### src/rtl/mips_pkg.sv
// Purpose: shared opcode/funct constants and enums for the next-PC sequencer.
// Latency: n/a (declarations only).
// Backpressure: n/a.
package mips_pkg;

  localparam logic [5:0] OP_RTYPE = 6'b000000;
  localparam logic [5:0] OP_J     = 6'b000010;
  localparam logic [5:0] OP_JAL   = 6'b000011;
  localparam logic [5:0] FUNCT_JR = 6'b001000;

  typedef enum logic [1:0] {
    PC_SEL_SEQ = 2'd0,
    PC_SEL_JMP = 2'd1,
    PC_SEL_JR  = 2'd2,
    PC_SEL_BR  = 2'd3
  } pc_sel_e;

  typedef enum logic {
    RUN    = 1'b0,
    SQUASH = 1'b1
  } state_e;

  // True for the two absolute-target jumps (J and JAL).
  function automatic logic is_abs_jump(input logic [5:0] op);
    return (op == OP_J) || (op == OP_JAL);
  endfunction

endpackage

### src/rtl/pc_redirect_ctrl_if.sv
// Purpose: groups decode inputs and redirect/flush/link outputs of the next-PC sequencer.
// Latency: n/a (wires only).
// Backpressure: stall is a freeze request from the hazard unit; no handshake.
interface pc_redirect_ctrl_if #(
  parameter int CNT_W = 16
);
  logic             stall;
  logic [5:0]       id_opcode;
  logic [5:0]       id_funct;
  logic             ex_branch_taken;
  logic [1:0]       pc_sel;
  logic             flush_ifid;
  logic             flush_idex;
  logic             link_we_wb;
  logic [CNT_W-1:0] redirect_cnt;

  // Pipeline side drives decode info and consumes the redirect controls.
  modport master (
    output stall, id_opcode, id_funct, ex_branch_taken,
    input  pc_sel, flush_ifid, flush_idex, link_we_wb, redirect_cnt
  );

  // The sequencer itself.
  modport slave (
    input  stall, id_opcode, id_funct, ex_branch_taken,
    output pc_sel, flush_ifid, flush_idex, link_we_wb, redirect_cnt
  );
endinterface

### src/rtl/link_delay_pipe.sv
// Purpose: DEPTH-stage shift register carrying the JAL link-write request, with per-stage clear.
// Latency: din appears on dout DEPTH edges after it is sampled.
// Backpressure: none; shifts every cycle, clr kills a stage's incoming bit.
module link_delay_pipe #(
  parameter int DEPTH = 3
) (
  input  logic             clk,
  input  logic             rst,
  input  logic             din_i,
  input  logic [DEPTH-1:0] clr_i,
  output logic             dout_o
);

  logic [DEPTH-1:0] pipe_q;
  logic [DEPTH-1:0] pipe_d;

  // Shift by one stage; a clear bit zeroes the value landing in that stage.
  always_comb begin
    pipe_d    = '0;
    pipe_d[0] = din_i & ~clr_i[0];
    for (int i = 1; i < DEPTH; i++) begin
      pipe_d[i] = pipe_q[i-1] & ~clr_i[i];
    end
  end

  // Stage register with synchronous reset.
  always_ff @(posedge clk) begin
    if (rst) pipe_q <= '0;
    else     pipe_q <= pipe_d;
  end

  assign dout_o = pipe_q[DEPTH-1];

endmodule

### src/rtl/pc_redirect_ctrl.sv
// Purpose: next-PC select, IF/ID and ID/EX flush, squashed-slot tracking, JAL link delay, redirect count.
// Latency: select and flushes are combinational; link write lands LINK_DELAY edges after JAL accept.
// Backpressure: stall freezes ID decode (jump re-evaluated later); an EX branch overrides stall.
module pc_redirect_ctrl
  import mips_pkg::*;
#(
  parameter int CNT_W      = 16,
  parameter int LINK_DELAY = 3
) (
  input  logic                 clk,
  input  logic                 rst,
  pc_redirect_ctrl_if.slave    bus
);

  state_e           state_q, state_d;
  logic [CNT_W-1:0] cnt_q, cnt_d;
  pc_sel_e          sel;
  logic             flush_ifid, flush_idex, redirect;
  logic             id_jump, id_jr, jal_load, link_out;

  // ID decode is only trusted for a real instruction that is not frozen.
  assign id_jump = (state_q == RUN) && !bus.stall && is_abs_jump(bus.id_opcode);
  assign id_jr   = (state_q == RUN) && !bus.stall &&
                   (bus.id_opcode == OP_RTYPE) && (bus.id_funct == FUNCT_JR);

  // A JAL killed by an older EX branch must never write its link.
  assign jal_load = id_jump && (bus.id_opcode == OP_JAL) && !bus.ex_branch_taken;

  // Priority redirect decode and next state; outputs held quiet during reset.
  always_comb begin
    sel        = PC_SEL_SEQ;
    flush_ifid = 1'b0;
    flush_idex = 1'b0;
    redirect   = 1'b0;
    if (!rst) begin
      if (bus.ex_branch_taken) begin
        sel        = PC_SEL_BR;
        flush_ifid = 1'b1;
        flush_idex = 1'b1;
        redirect   = 1'b1;
      end else if (id_jr) begin
        sel        = PC_SEL_JR;
        flush_ifid = 1'b1;
        redirect   = 1'b1;
      end else if (id_jump) begin
        sel        = PC_SEL_JMP;
        flush_ifid = 1'b1;
        redirect   = 1'b1;
      end
    end
    state_d = redirect ? SQUASH : RUN;
    cnt_d   = (redirect && (cnt_q != {CNT_W{1'b1}})) ? cnt_q + CNT_W'(1) : cnt_q;
  end

  // State and saturating redirect counter.
  always_ff @(posedge clk) begin
    if (rst) begin
      state_q <= RUN;
      cnt_q   <= '0;
    end else begin
      state_q <= state_d;
      cnt_q   <= cnt_d;
    end
  end

  // Stage 0 of the link pipe is the ID/EX slot, which an EX branch flushes.
  link_delay_pipe #(
    .DEPTH (LINK_DELAY)
  ) u_link_pipe (
    .clk    (clk),
    .rst    (rst),
    .din_i  (jal_load),
    .clr_i  (LINK_DELAY'(bus.ex_branch_taken)),
    .dout_o (link_out)
  );

  assign bus.pc_sel       = sel;
  assign bus.flush_ifid   = flush_ifid;
  assign bus.flush_idex   = flush_idex;
  assign bus.link_we_wb   = link_out & ~rst;
  assign bus.redirect_cnt = cnt_q;

endmodule

### src/flat_wrapper.sv
// flat-port wrapper written by rule: the top's interface ports become plain ports
module pc_redirect_ctrl_flat import mips_pkg::*;
#(
  parameter int CNT_W      = 16,
  parameter int LINK_DELAY = 3
)
  (clk, rst, bus_stall, bus_id_opcode, bus_id_funct, bus_ex_branch_taken, bus_pc_sel, bus_flush_ifid, bus_flush_idex, bus_link_we_wb, bus_redirect_cnt);
  pc_redirect_ctrl_if #(.CNT_W(CNT_W)) bus_i ();
  input  logic clk;
  input  logic rst;
  input wire logic [$bits(bus_i.stall)-1:0] bus_stall;
  input wire logic [$bits(bus_i.id_opcode)-1:0] bus_id_opcode;
  input wire logic [$bits(bus_i.id_funct)-1:0] bus_id_funct;
  input wire logic [$bits(bus_i.ex_branch_taken)-1:0] bus_ex_branch_taken;
  output wire logic [$bits(bus_i.pc_sel)-1:0] bus_pc_sel;
  output wire logic [$bits(bus_i.flush_ifid)-1:0] bus_flush_ifid;
  output wire logic [$bits(bus_i.flush_idex)-1:0] bus_flush_idex;
  output wire logic [$bits(bus_i.link_we_wb)-1:0] bus_link_we_wb;
  output wire logic [$bits(bus_i.redirect_cnt)-1:0] bus_redirect_cnt;
  assign bus_i.stall = bus_stall;
  assign bus_i.id_opcode = bus_id_opcode;
  assign bus_i.id_funct = bus_id_funct;
  assign bus_i.ex_branch_taken = bus_ex_branch_taken;
  assign bus_pc_sel = bus_i.pc_sel;
  assign bus_flush_ifid = bus_i.flush_ifid;
  assign bus_flush_idex = bus_i.flush_idex;
  assign bus_link_we_wb = bus_i.link_we_wb;
  assign bus_redirect_cnt = bus_i.redirect_cnt;
  pc_redirect_ctrl #(.CNT_W(CNT_W), .LINK_DELAY(LINK_DELAY)) u_core (.clk(clk), .rst(rst), .bus(bus_i));
endmodule
### config.mk
export PLATFORM = asap7
export DESIGN_NAME = pc_redirect_ctrl_flat
export DESIGN_NICKNAME = d
export VERILOG_FILES = /design/src/rtl/mips_pkg.sv /design/src/rtl/pc_redirect_ctrl_if.sv /design/src/rtl/link_delay_pipe.sv /design/src/rtl/pc_redirect_ctrl.sv /design/src/flat_wrapper.sv
export SDC_FILE = /design/constraint.sdc
export NUM_CORES = 1
export LEC_CHECK = 0
export ABC_AREA = 1
export BUFFER_PORTS_ARGS = -buffer_cell BUFx2_ASAP7_75t_R
export CORE_UTILIZATION = 40
export CORNER = BC
export DETAILED_ROUTE_END_ITERATION = 16
export PLACE_DENSITY = 0.61
export SYNTH_ARGS = -nofsm -noshare
export SYNTH_HDL_FRONTEND = slang
export SYNTH_SLANG_ARGS = --single-unit
### constraint.sdc
# times in ps, capacitances in fF
create_clock -name clk -period 210 [get_ports clk]
set_input_delay 21 -clock clk [delete_from_list [all_inputs] [get_ports clk]]
set_output_delay 21 -clock clk [all_outputs]
set_load 0.5 [all_outputs]
==> Word-level counts from Yosys, hierarchy flattened <==
Index checks and enable logic that the tools add are counted.
{ "op_classes": {"n_addsub": 1, "multipliers": 0, "div_mod_pow": 0, "n_lt_le_gt_ge": 0, "eq_ne": 4, "n_shift": 0, "muxes": 11, "bitwise_logic": 5, "reduce_logical": 11} }
{ "ops": {"columns": ["cell", "count"], "rows": [
  ["$add A16 B1 Y16 const B", 1],
  ["$ne A16 B16 Y1 const B", 1],
  ["$eq A6 B2 Y1 const B", 2],
  ["$mux W1", 8],
  ["$logic_and A1 B1 Y1", 7],
  ["$eq A6 B4 Y1 const B", 1],
  ["$logic_not A6 Y1", 1],
  ["$mux W2", 3],
  ["$not A1 Y1", 3],
  ["$and A1 B1 Y1", 2],
  ["$logic_not A1 Y1", 2],
  ["$logic_or A1 B1 Y1", 1]
]} }
{ "totals": {"reg_bits": 20, "latchBits": 0, "ramBits": 0, "romBits": 0, "output_inout_bits": 21, "word_cells": 35, "n_memories": 0} }

==> Logic depth before layout (Yosys ltp) <==
Gate-level depths: netlist (run 1).
{ "logic_depth": {"depth_word": 8, "depth_mapped": 10, "depth_no_buf": 9} }

==> Hierarchy <==
Synthesis (run 1) repeated with hierarchy kept, for this count alone.
{ "hier_totals": {"hier_cells": 176, "area_unflattened_um2": 22.060} }
{ "modules_own_cells": {"columns": ["module", "instances", "cells_each", "area_per_inst_um2", "seq_area_each_um2"], "rows": [
  ["pc_redirect_ctrl", 1, 168, 20.616, 4.957],
  ["link_delay_pipe", 1, 8, 1.443, 0.875]
]} }

==> Least setup slack after synthesis (run 1) <==
Ideal clock, no wire load.
{ "synth_path": {"path_kind": "flip-flop to flip-flop", "from": "register u_core.cnt_q[0] (netlist: u_core.bus.redirect_cnt[0])", "to": "register u_core.cnt_q[11] (netlist: u_core.bus.redirect_cnt[11])", "setup_ps": 15.2, "arrival_time_ps": 186.2, "required_ps": 194.8, "setup_slack_ps": 8.6, "path_stages_with_launch": 8, "path_buffers": 0, "cell_sequence": "DFFHQNx1 -> NOR2x2 -> NAND3x2 -> NOR3x2 -> NAND2x2 -> NOR2x1 -> OA21x2 -> NOR2x2"} }
{ "synth_between": {"elab_chain_cells": 2} }
{ "synth_lines": {"columns": ["element", "line_no", "source"], "rows": [
  ["start: declaration", "pc_redirect_ctrl.sv:16", "logic [CNT_W-1:0] cnt_q, cnt_d;"],
  ["start signal: assignment", "pc_redirect_ctrl.sv:62", "cnt_q <= cnt_d;"],
  ["parallel branches: the longest is 2 deep, another holds $add A16 B1 Y16", null, null]
]} }
Several ways; the timed one is not identified.
A chain may end at the register's enable or synchronous reset.

==> Worst setup path in the final report (run 1) <==
{ "layout_path": {"from": "register u_core.state_q", "to": "output port bus_flush_ifid"} }
{ "layout_between": {"elab_chain_cells": 7} }
{ "layout_lines": {"columns": ["element", "line_no", "source"], "rows": [
  ["start: declaration", "pc_redirect_ctrl.sv:15", "state_e state_q, state_d;"],
  ["start signal: assignment", "pc_redirect_ctrl.sv:61", "state_q <= state_d;"],
  ["$not A1 Y1 (*)", "pc_redirect_ctrl.sv:22, pc_redirect_ctrl.sv:23", null],
  ["$logic_and A1 B1 Y1 (*)", "pc_redirect_ctrl.sv:22, pc_redirect_ctrl.sv:23", null],
  ["$logic_and A1 B1 Y1 (on tied branches)", "pc_redirect_ctrl.sv:22, pc_redirect_ctrl.sv:23", null],
  ["$mux W1 / $logic_and A1 B1 Y1 (equally long branches)", "pc_redirect_ctrl.sv:45, pc_redirect_ctrl.sv:24", null],
  ["$mux W1 (*)", "pc_redirect_ctrl.sv:41", "end else if (id_jr) begin"],
  ["$mux W1 (*)", "pc_redirect_ctrl.sv:36", "if (bus.ex_branch_taken) begin"],
  ["$mux W1 (*)", "pc_redirect_ctrl.sv:35", "if (!rst) begin"],
  ["end: declaration", "flat_wrapper.sv:16", "output wire logic [$bits(bus_i.flush_ifid)-1:0] bus_flush_ifid;"]
]} }
Every way passes the cells marked *; elsewhere a longest branch is shown, timed or not.

==> impl_metrics.tcl, run 1 <==
set metrics [dict create \
    hold_class "in -> reg" \
    power_switching_uw 81.4 \
    critical-path-max-stage-delay_ps 42 \
    gp_congestion 0.517 \
    synthTopCellsByArea "DFFHQNx1 (26%), NOR2x1 (11%), NAND2x1 (11%)" \
    leakage_uw 0.0170 \
    ios 37 \
    drive_gt1_share_pct 40.1 \
    min-delay-start "bus_ex_branch_taken" \
    synth_seq_cells 20 \
    cts.reportedPaths.clkPinSlew_ps 29 \
    std_cell_rows 27 \
    critPathKind "reg -> out" \
    hold_violations 0 \
    ys_types 24 \
    reg2reg_to "u_core.bus.redirect_cnt[6]" \
    power_frac_comb_pct 20.4 \
    setup_viol 0 \
    cp_common_cell "NOR2x2" \
    pwr_density_cell_nw_per_um2 9790 \
    slowest_stage "DFFHQNx1" \
    yosysMostFrequentCell "NOR2x1" \
    finClkSkew_ps 3.16 \
    clock_latency_ps 36 \
    die_x_um 9.42 \
    startpoint_type "flip-flop" \
    grt_pass1_wl_um 641 \
    drtAntennaViolNets 0 \
    numClockSinks 20 \
    cts_buffers 3 \
    switching_share_pct 29.5 \
    fillers 293 \
    dieArea_um2 88.8 \
    yosys_warnings 1 \
    regArea_um2 5.83 \
    drv_slew 0 \
    outcome "complete, no violations" \
    worstPathMaxFanout 3 \
    reg2reg_from "u_core.state_q" \
    cp.arrival_ps 180 \
    rsz0062_at_grt "false" \
    synth_common_cells "NOR2x1 (28), NAND2x1 (27), INVx1 (26), DFFHQNx1 (20)" \
    final_util_pct 52.6 \
    grt_overflow_total 0 \
    pwr-share-clk_pct 26.1 \
    synth_ff_type "DFFHQNx1" \
    reg2reg_slack_ps 12 \
    h-tree-depth 1 \
    seq_power_share_pct 53.5 \
    seq_area_frac_synth_pct 26.5 \
    fmax_mhz 4970 \
    cts_buffer_depth 2 \
    area_growth_pct 27.7 \
    wl_um 370 \
    nets 254 \
    cts_tree "built" \
    port_buffers 36 \
    multi_input_area_um2 14.3 \
    grt_max_degree 14 \
    drt_iter0_markers 1 \
    grt.total_usage_pct 5.69 \
    drt-wirelength-per-cell_um 1.27 \
    vdd_ir_drop_max_v 0.00245 \
    synth_fp_nets 194 \
    tightest_slew_ps 60.7 \
    power.internal_uw 194 \
    clock-root-buffer "BUFx2" \
    tns_ps 0 \
    crit_chain "INVx1 -> NOR2x2 -> NAND2x1 -> NOR2x2 -> AOI21x1 -> NAND2x2 -> BUFx6f -> BUFx2" \
    num_vias 1506 \
    yosys.area.top_type "DFFHQNx1" \
    synthArstFlopShare_pct 0 \
    core_um2 53.5 \
    dp_hpwl_um 310 \
    syn_area_um2 22.0 \
    drcViolationCount 0 \
    power_uw 276 \
    start_util_pct 41.1 \
    dieHeight_um 9.42 \
    syn_area_per_cell_um2 0.124 \
    grt_pass1_vias 1491 \
    cp.required_ps 189 \
    fin_crit_ps 201 \
    slew_headroom_pct 81.0 \
    whs_endpoint "u_core.u_link_pipe.pipe_q[0]" \
    whs_path_depth 4 \
    rr_worst_depth 11 \
    cp-end-kind "output pin" \
    synthCells 178 \
    fin_crit_sh_pct 95.7 \
    via_per_inst 5.18 \
    yosys.area.top_type_share_pct 26.5 \
    insertedDiodeCount 0 \
    hold_slack_ps 10.6 \
    first_pass_iters 2 \
    maxCapViolations 0 \
]
-- sequential cells by signal (all words and copies together) (netlist names) --
register / flops
u_core.bus.redirect_cnt: 16
u_core.state_q: 1
u_core.u_link_pipe.pipe_q: 3
-- what timing repair did --
action                                  in CTS  in global routing
hold buffers                                 2                  0
resized for setup                            2                  1
pin swaps                                    0                  1
setup buffers                                2                  8
endpoints found under the setup margin       1                  4
hold endpoints to repair                     1                  0
-- through the flow --
step           instance area [um2]  setup slack (ps)  instances
2_1_floorplan                 22.0              8.63        178
6_report                      28.1              8.96        291
3_3_place_gp                  26.7              7.69        275
5_1_grt                       28.1              1.21        291
3_5_place_dp                  26.7              4.80        275
4_1_cts                       27.3              4.80        283
-- layer usage --
layer  global-route usage, %  vias up  wire, um
M1                         -      664         -
M7                         0        -         0
M4                      1.91       15        25
M3                      11.5       49       177
M2                      11.5      778       152
M6                         0        0         0
M5                      2.68        0        15
-- critical path: cells and delay by family, from the launching register on --
family / cells / cell delay [ps]
and+or+nand+nor: 4 / 44
AOI/OAI and AO/OA: 1 / 17
buffers and inverters: 3 / 40
DFF: 1 / 42
-- power groups by stage --
stage	logic, uW	clock network [uW]	registers [uW]
after floorplan	34.8	0	154
after global placement	49.1	0	153
after detailed placement	49.1	0	153
after CTS	51.5	74.8	148
after global routing	58.6	77.6	148
final	56.1	72.1	147
-- layout make-up --
cell class              instances  area share (%)
clock buffers                   3           0.777
inverters                      29            4.72
multi-input cells             124            50.8
well taps                      54            5.60
repair buffers                 60            17.1
clock inverters                 1           0.259
flip-flops and latches         20            20.7
-- cells by family (layout without fill, tap and decap cells) --
family,Yosys count,in the layout,share of synthesized area (%)
XOR/XNOR,6,6,4.37
AO/OA/AOI/OAI,30,30,15.6
flip-flops,20,20,26.5
buffers and inverters,34,93,8.87
AND/OR/NAND/NOR,88,88,44.7
-- layout by cell type (no fill, tap or decap) --
| cell | synthesis | layout |
|---|---|---|
| BUFx2 | 1 | 41 |
| NOR2x1 | 28 | 28 |
| INVx1 | 26 | 26 |
| NAND2x1 | 27 | 26 |
| BUFx3 | 0 | 20 |
| DFFHQNx1 | 20 | 20 |
| OAI21x1 | 13 | 13 |
| AOI21x1 | 13 | 13 |
| NAND3x1 | 10 | 10 |
| NOR2x2 | 8 | 8 |
| XOR2x2 | 6 | 6 |
| AND2x2 | 5 | 5 |
| NAND2x2 | 3 | 4 |
| INVx2 | 2 | 2 |
| NOR3x1 | 2 | 2 |
| INVx3 | 1 | 2 |
| NAND3x2 | 2 | 2 |
| OA21x2 | 2 | 2 |
| BUFx6f | 3 | 2 |
| NOR3x2 | 1 | 1 |
| AND3x1 | 1 | 1 |
| AO32x1 | 1 | 1 |
| AND4x1 | 1 | 1 |
| AO21x1 | 1 | 1 |
-- worst max path at each step --
stage,from,to,slack [ps],cells after the start
floorplan,u_core.bus.redirect_cnt[0],u_core.bus.redirect_cnt[11],9,7
global placement,u_core.bus.redirect_cnt[1],u_core.bus.redirect_cnt[0],8,7
detailed placement,u_core.bus.redirect_cnt[1],u_core.bus.redirect_cnt[0],5,7
CTS,u_core.state_q,bus_pc_sel[1],5,8
global route,u_core.state_q,bus_flush_ifid,1,8
finish,u_core.state_q,bus_flush_ifid,9,8
(Power assumes the default switching activity.)
==> run 2, diff against run 1 <==
SYNTH_HIERARCHICAL = 1   (was unset)
SYNTH_MINIMUM_KEEP_SIZE = 0   (was unset)
==> run 2 against run 1 <==
Critical path depth down 1; die area increased by 0.11%; sequential power is essentially flat; combinational power shrank 25%; via count decreased by 6.8%; register-to-register slack about the same; synthesized cell count down 1.1%; clock power is 1% higher; total power down 5.4%; critical path type is now reg -> reg; first-iteration DRC count unchanged; final cell count fell by 5.8%.
==> impl_metrics.tcl, run 2 <==
set metrics [dict create \
    outcome "complete, no violations" \
    finClkSkew_ps 3.24 \
    startpoint_type "flip-flop" \
    seq_area_frac_synth_pct 26.4 \
    worstPathMaxFanout 14 \
    hold_class "in -> reg" \
    synth_common_cells "NAND2x1 (37), INVx1 (25), NOR2x1 (22), DFFHQNx1 (20), AOI21x1 (17)" \
    drcViolationCount 0 \
    dp_hpwl_um 284 \
    final_common_cell "BUFx2" \
    cts_buffer_depth 2 \
    die_x_um 9.43 \
    largest_reg_flops 16 \
    num_vias 1404 \
    insertedDiodeCount 0 \
    cp.arrival_ps 230 \
    slowest_stage "DFFHQNx1" \
    tns_ps 0 \
    tightest_slew_ps 62.0 \
    fin_crit_ps 196 \
    slew_headroom_pct 80.6 \
    syn_area_um2 22.1 \
    clock_latency_ps 36 \
    maxCapViolations 0 \
    cp.required_ps 244 \
    reg2reg_slack_ps 14 \
    layout_common_cells "BUFx2 (41), NAND2x1 (37), INVx1 (25)" \
    numClockSinks 20 \
    cts_buffers 3 \
    hold_violations 0 \
    cp-end-kind "flip-flop" \
    grt_pass1_wl_um 597 \
    m3_usage_pct 10.5 \
    leakage_uw 0.0157 \
    pwr_density_cell_nw_per_um2 9800 \
    cts_tree "built" \
    syn_area_per_cell_um2 0.125 \
    rr_worst_depth 7 \
    grt_use_m4_pct 2.52 \
    grt.total_usage_pct 5.28 \
    drive_gt1_share_pct 35.5 \
    clock-root-buffer "BUFx2" \
    yosys_warnings 34 \
    grt.busiest_layer "M2" \
    core_um2 53.9 \
    cp_top_family "simple AND/OR/NAND/NOR gates" \
    gp_congestion 0.501 \
    cts_resized 0 \
    whs_endpoint "u_core/u_link_pipe/pipe_q[0]" \
    ys_types 24 \
    port_buffers 36 \
    crit_chain "NOR2x1 -> NAND3x2 -> NOR3x2 -> NAND3x2 -> NAND2x2 -> NAND2x1 -> AOI21x1" \
    start_util_pct 40.9 \
    drtAntennaViolNets 0 \
    min-delay-start "bus_ex_branch_taken" \
    dieHeight_um 9.43 \
    synth_seq_cells 20 \
    grt_overflow_total 0 \
    critical-path-max-stage-delay_ps 49 \
    fmax_mhz 5090 \
    via_per_inst 5.12 \
    drv_slew 0 \
    first_pass_iters 2 \
    grt_max_degree 16 \
    grt_pass1_vias 1389 \
    yosysMostFrequentCell "NAND2x1" \
    worst-path-buf-inv 0 \
    drt_iter0_markers 1 \
    std_cell_rows 27 \
    nets 237 \
    synthArstFlopShare_pct 0 \
    critPathKind "reg -> reg" \
    reg2reg_to "u_core/bus.redirect_cnt[5]" \
    hold_slack_ps 5.11 \
    rsz0062_at_grt "false" \
    cts.reportedPaths.clkPinSlew_ps 30 \
    area_growth_pct 20.6 \
    cp_common_cell "NAND3x2" \
    yosys.area.top_type_share_pct 26.4 \
    drt-wirelength-per-cell_um 1.28 \
    synthCells 176 \
    dieArea_um2 88.8 \
    yosys.area.top_type "DFFHQNx1" \
    reg2reg_from "u_core/bus.redirect_cnt[3]" \
    h-tree-depth 1 \
    ios 37 \
    synth_ff_type "DFFHQNx1" \
    vdd_ir_drop_max_v 0.00222 \
    synthTopCellsByArea "DFFHQNx1 (26%), NAND2x1 (15%), AOI21x1 (9.0%)" \
    fin_crit_sh_pct 93.5 \
    setup_viol 0 \
    whs_path_depth 3 \
    gr-usage-m2_pct 10.9 \
    wl_um 350 \
]
[run 2: worst register-to-register path: cells and delay by family (launching register included)]
| kind | cells | stage delay [ps] |
|---|---|---|
| AOI/OAI and AO/OA | 1 | 9 |
| and+or+nand+nor | 6 | 136 |
| DFF | 1 | 49 |
[run 2: through the flow]
stage                     cells  cell area (um2)  power [uW]  util (%)  setup WS, ps
after global routing        274             26.6         268      49.3          2.79
after global placement      267             26.0         192      48.3          11.5
final                       274             26.6         261      49.3          13.7
after floorplan             177             22.1         181         -          8.54
after detailed placement    267             26.0         192      48.3          8.56
after CTS                   273             26.5         261      49.1          5.71
[run 2: repair_timing]
item,CTS,global route
hold buffers,2,0
hold endpoints to repair,2,0
setup buffers,0,1
endpoints found under the setup margin,0,12
[run 2: how the worst max path moves through the flow]
stage,startpoint,to,depth (start not counted)
CTS,u_core/bus.redirect_cnt[1],u_core/bus.redirect_cnt[11],8
global route,u_core/bus.redirect_cnt[1],u_core/bus.redirect_cnt[11],9
floorplan,u_core/bus.redirect_cnt[0],u_core/bus.redirect_cnt[10],9
global placement,u_core/bus.redirect_cnt[1],u_core/bus.redirect_cnt[1],8
detailed placement,u_core/bus.redirect_cnt[1],u_core/bus.redirect_cnt[1],8
finish,u_core/bus.redirect_cnt[3],u_core/bus.redirect_cnt[5],7
[run 2: power breakdown]
group	leakage, uW	internal, uW	switching [uW]
combinational	0.0122	16.7	25.2
sequential	0.00329	144	1.55
clock	0.000179	22.3	50.8
total	0.0157	183	77.5
[run 2: cells by family after synthesis]
family	after synthesis	synth area share [%]
AND/OR/NAND/NOR	89	45.0
XOR/XNOR	10	7.27
other	1	0.198
flip-flops	20	26.4
AO/OA/AOI/OAI	23	12.1
buffers and inverters	33	8.99
[run 2: layout make-up]
class	count	area (um2)
clock inverters	1	0.0729
repair buffers	43	3.27
fillers	317	27.3
flip-flops and latches	20	5.83
clock buffers	3	0.219
inverters	29	1.36
tie cells	2	0.0875
well taps	54	1.57
multi-input cells	122	14.2
[run 2: per-layer routing]
metal	part of all wire (%)	wire [um]
M2	41	145
M7	0	0
M4	8.3	29
M6	0	0
M5	2.0	7
M3	48	168
==> run 3, diff against run 2 <==
ABC_CLOCK_PERIOD_IN_PS = 210   (was unset)
CORE_UTILIZATION = 50   (was 40)
PLACE_DENSITY = 0.78   (was 0.61)
==> run 3 against run 2 <==
Sequential power about the same; setup slack better by 1.5 ps; maximum frequency grew 0.79%; largest cell class unchanged; non-clock buffer count is 1 lower; combinational power is essentially flat; cell area down 1.2%; final cell count down 2.9%; clock-buffer cell count stayed put; critical path depth unchanged; total power decreased by 3.9%; sequential cell count is the same.
==> impl_metrics.tcl, run 3 (synthesis results as in run 2) <==
set metrics [dict create \
    grt.total_usage_pct 5.90 \
    maxCapViolations 0 \
    grt.busiest_layer "M2" \
    startpoint_type "flip-flop" \
    fin_crit_sh_pct 92.7 \
    insertedDiodeCount 0 \
    worstPathMaxFanout 14 \
    std_cell_rows 24 \
    drcViolationCount 0 \
    cp.arrival_ps 218 \
    drt-wirelength-per-cell_um 1.25 \
    nets 236 \
    ios 37 \
    grt_use_m4_pct 1.69 \
    cts_buffer_depth 2 \
    cts_resized 0 \
    numClockSinks 20 \
    final_util_pct 61.6 \
    final_cell_area_um2 26.3 \
    dieArea_um2 74.7 \
    h-tree-depth 1 \
    rsz0062_at_grt "false" \
    layout_common_cells "BUFx2 (40), NAND2x1 (37), INVx1 (25)" \
    cp-end-kind "flip-flop" \
    final_common_cell "BUFx2" \
    finClkSkew_ps 3.29 \
    num_vias 1437 \
    grt_pass1_vias 1442 \
    tightest_slew_ps 62.4 \
    cp.required_ps 233 \
    grt_pass1_wl_um 576 \
    clock-root-buffer "BUFx2" \
    m3_usage_pct 10.6 \
    setup_viol 0 \
    core_um2 42.7 \
    slew_headroom_pct 80.5 \
    setup.worst_path.start "u_core/bus.redirect_cnt[1]" \
    fin_crit_ps 195 \
    pwr_density_cell_nw_per_um2 9530 \
    clock_latency_ps 34 \
    min-delay-start "bus_id_opcode[1]" \
    hold_class "in -> reg" \
    drv_slew 0 \
    hold_violations 0 \
    outcome "complete, no violations" \
    placedInstanceArea_um2 25.8 \
    grt_max_degree 16 \
    leakage_uw 0.0155 \
    first_pass_iters 2 \
    whs_path_depth 3 \
    critPathKind "reg -> reg" \
    tns_ps 0 \
    dieHeight_um 8.64 \
    cts.reportedPaths.clkPinSlew_ps 24 \
    port_buffers 36 \
    reg2reg_from "u_core/bus.redirect_cnt[1]" \
    cts_tree "built" \
    dp_hpwl_um 276 \
    drt_iter0_markers 43 \
    fillers 256 \
    fmax_mhz 5130 \
    grt_overflow_total 0 \
    vdd_ir_drop_max_v 0.00212 \
    largest_reg_flops 16 \
    gr-usage-m2_pct 13.7 \
    drtAntennaViolNets 0 \
    die_x_um 8.64 \
    cts_buffers 3 \
    via_per_inst 5.40 \
    drive_gt1_share_pct 34.9 \
    placed_cells 260 \
    wl_um 332 \
    rr_worst_depth 7 \
    instances_no_fill 266 \
    start_util_pct 51.7 \
    gp_congestion 0.494 \
    area_growth_pct 19.2 \
]
-- run 3: changes by cell type in the layout (fill, tap and decap cells not counted), sizes merged --
cell,previous run,this run
BUF,46,45
INV,30,29
-- run 3: layout make-up --
cell class / count / area [um2] / area share [%]
clock buffers: 3 / 0.219 / 0.832
tie cells: 2 / 0.0875 / 0.333
multi-input cells: 122 / 14.2 / 54.0
inverters: 29 / 1.36 / 5.16
flip-flops and latches: 20 / 5.83 / 22.2
well taps: 48 / 1.40 / 5.32
repair buffers: 42 / 3.19 / 12.1
-- run 3: timing repair --
item,CTS,global route
hold buffers,1,0
hold endpoints to repair,1,0
setup endpoints to repair,0,7
setup buffers,0,2
-- run 3: path summary, 6_finish.rpt --
check | to | slack (ps)
worst min register to register | u_core/u_link_pipe/pipe_q[2] | 33
worst min-delay path | u_core/state_q | 8
worst max-delay path | u_core/bus.redirect_cnt[7] | 15
worst max register to register | u_core/bus.redirect_cnt[7] | 15
-- run 3: stage by stage --
| stage | hold WS, ps | worst slack, ps | total power (uW) |
|---|---|---|---|
| 3_3_place_gp | 31.9 | 12.5 | 192 |
| 5_1_grt | 7.47 | 5.39 | 258 |
| 6_report | 8.31 | 15.2 | 250 |
| 4_1_cts | 7.60 | 9.36 | 251 |
| 3_5_place_dp | 32.3 | 9.77 | 192 |
| 2_1_floorplan | 18.9 | 8.54 | 181 |
-- run 3: critical path, stage by stage, from the launching register on --
cell and delay, ps:
DFFHQNx1 50, NOR2x2 21, NAND3x2 16, NOR3x2 21, NAND3x2 13, NAND2x2 34, NAND2x1 13, AOI21x1 10
-- run 3: metal layers --
metal  wire, um  part of all wire [%]
M4           18                   5.4
M2          142                    43
M5           20                   6.0
M3          150                    45
M7            0                     0
M6            0                     0
-- run 3: power breakdown --
part | switching [uW] | total [uW] | internal [uW]
Combinational | 25.2 | 42.1 | 16.9
Sequential | 1.53 | 146 | 144
Clock | 43.1 | 62.7 | 19.6
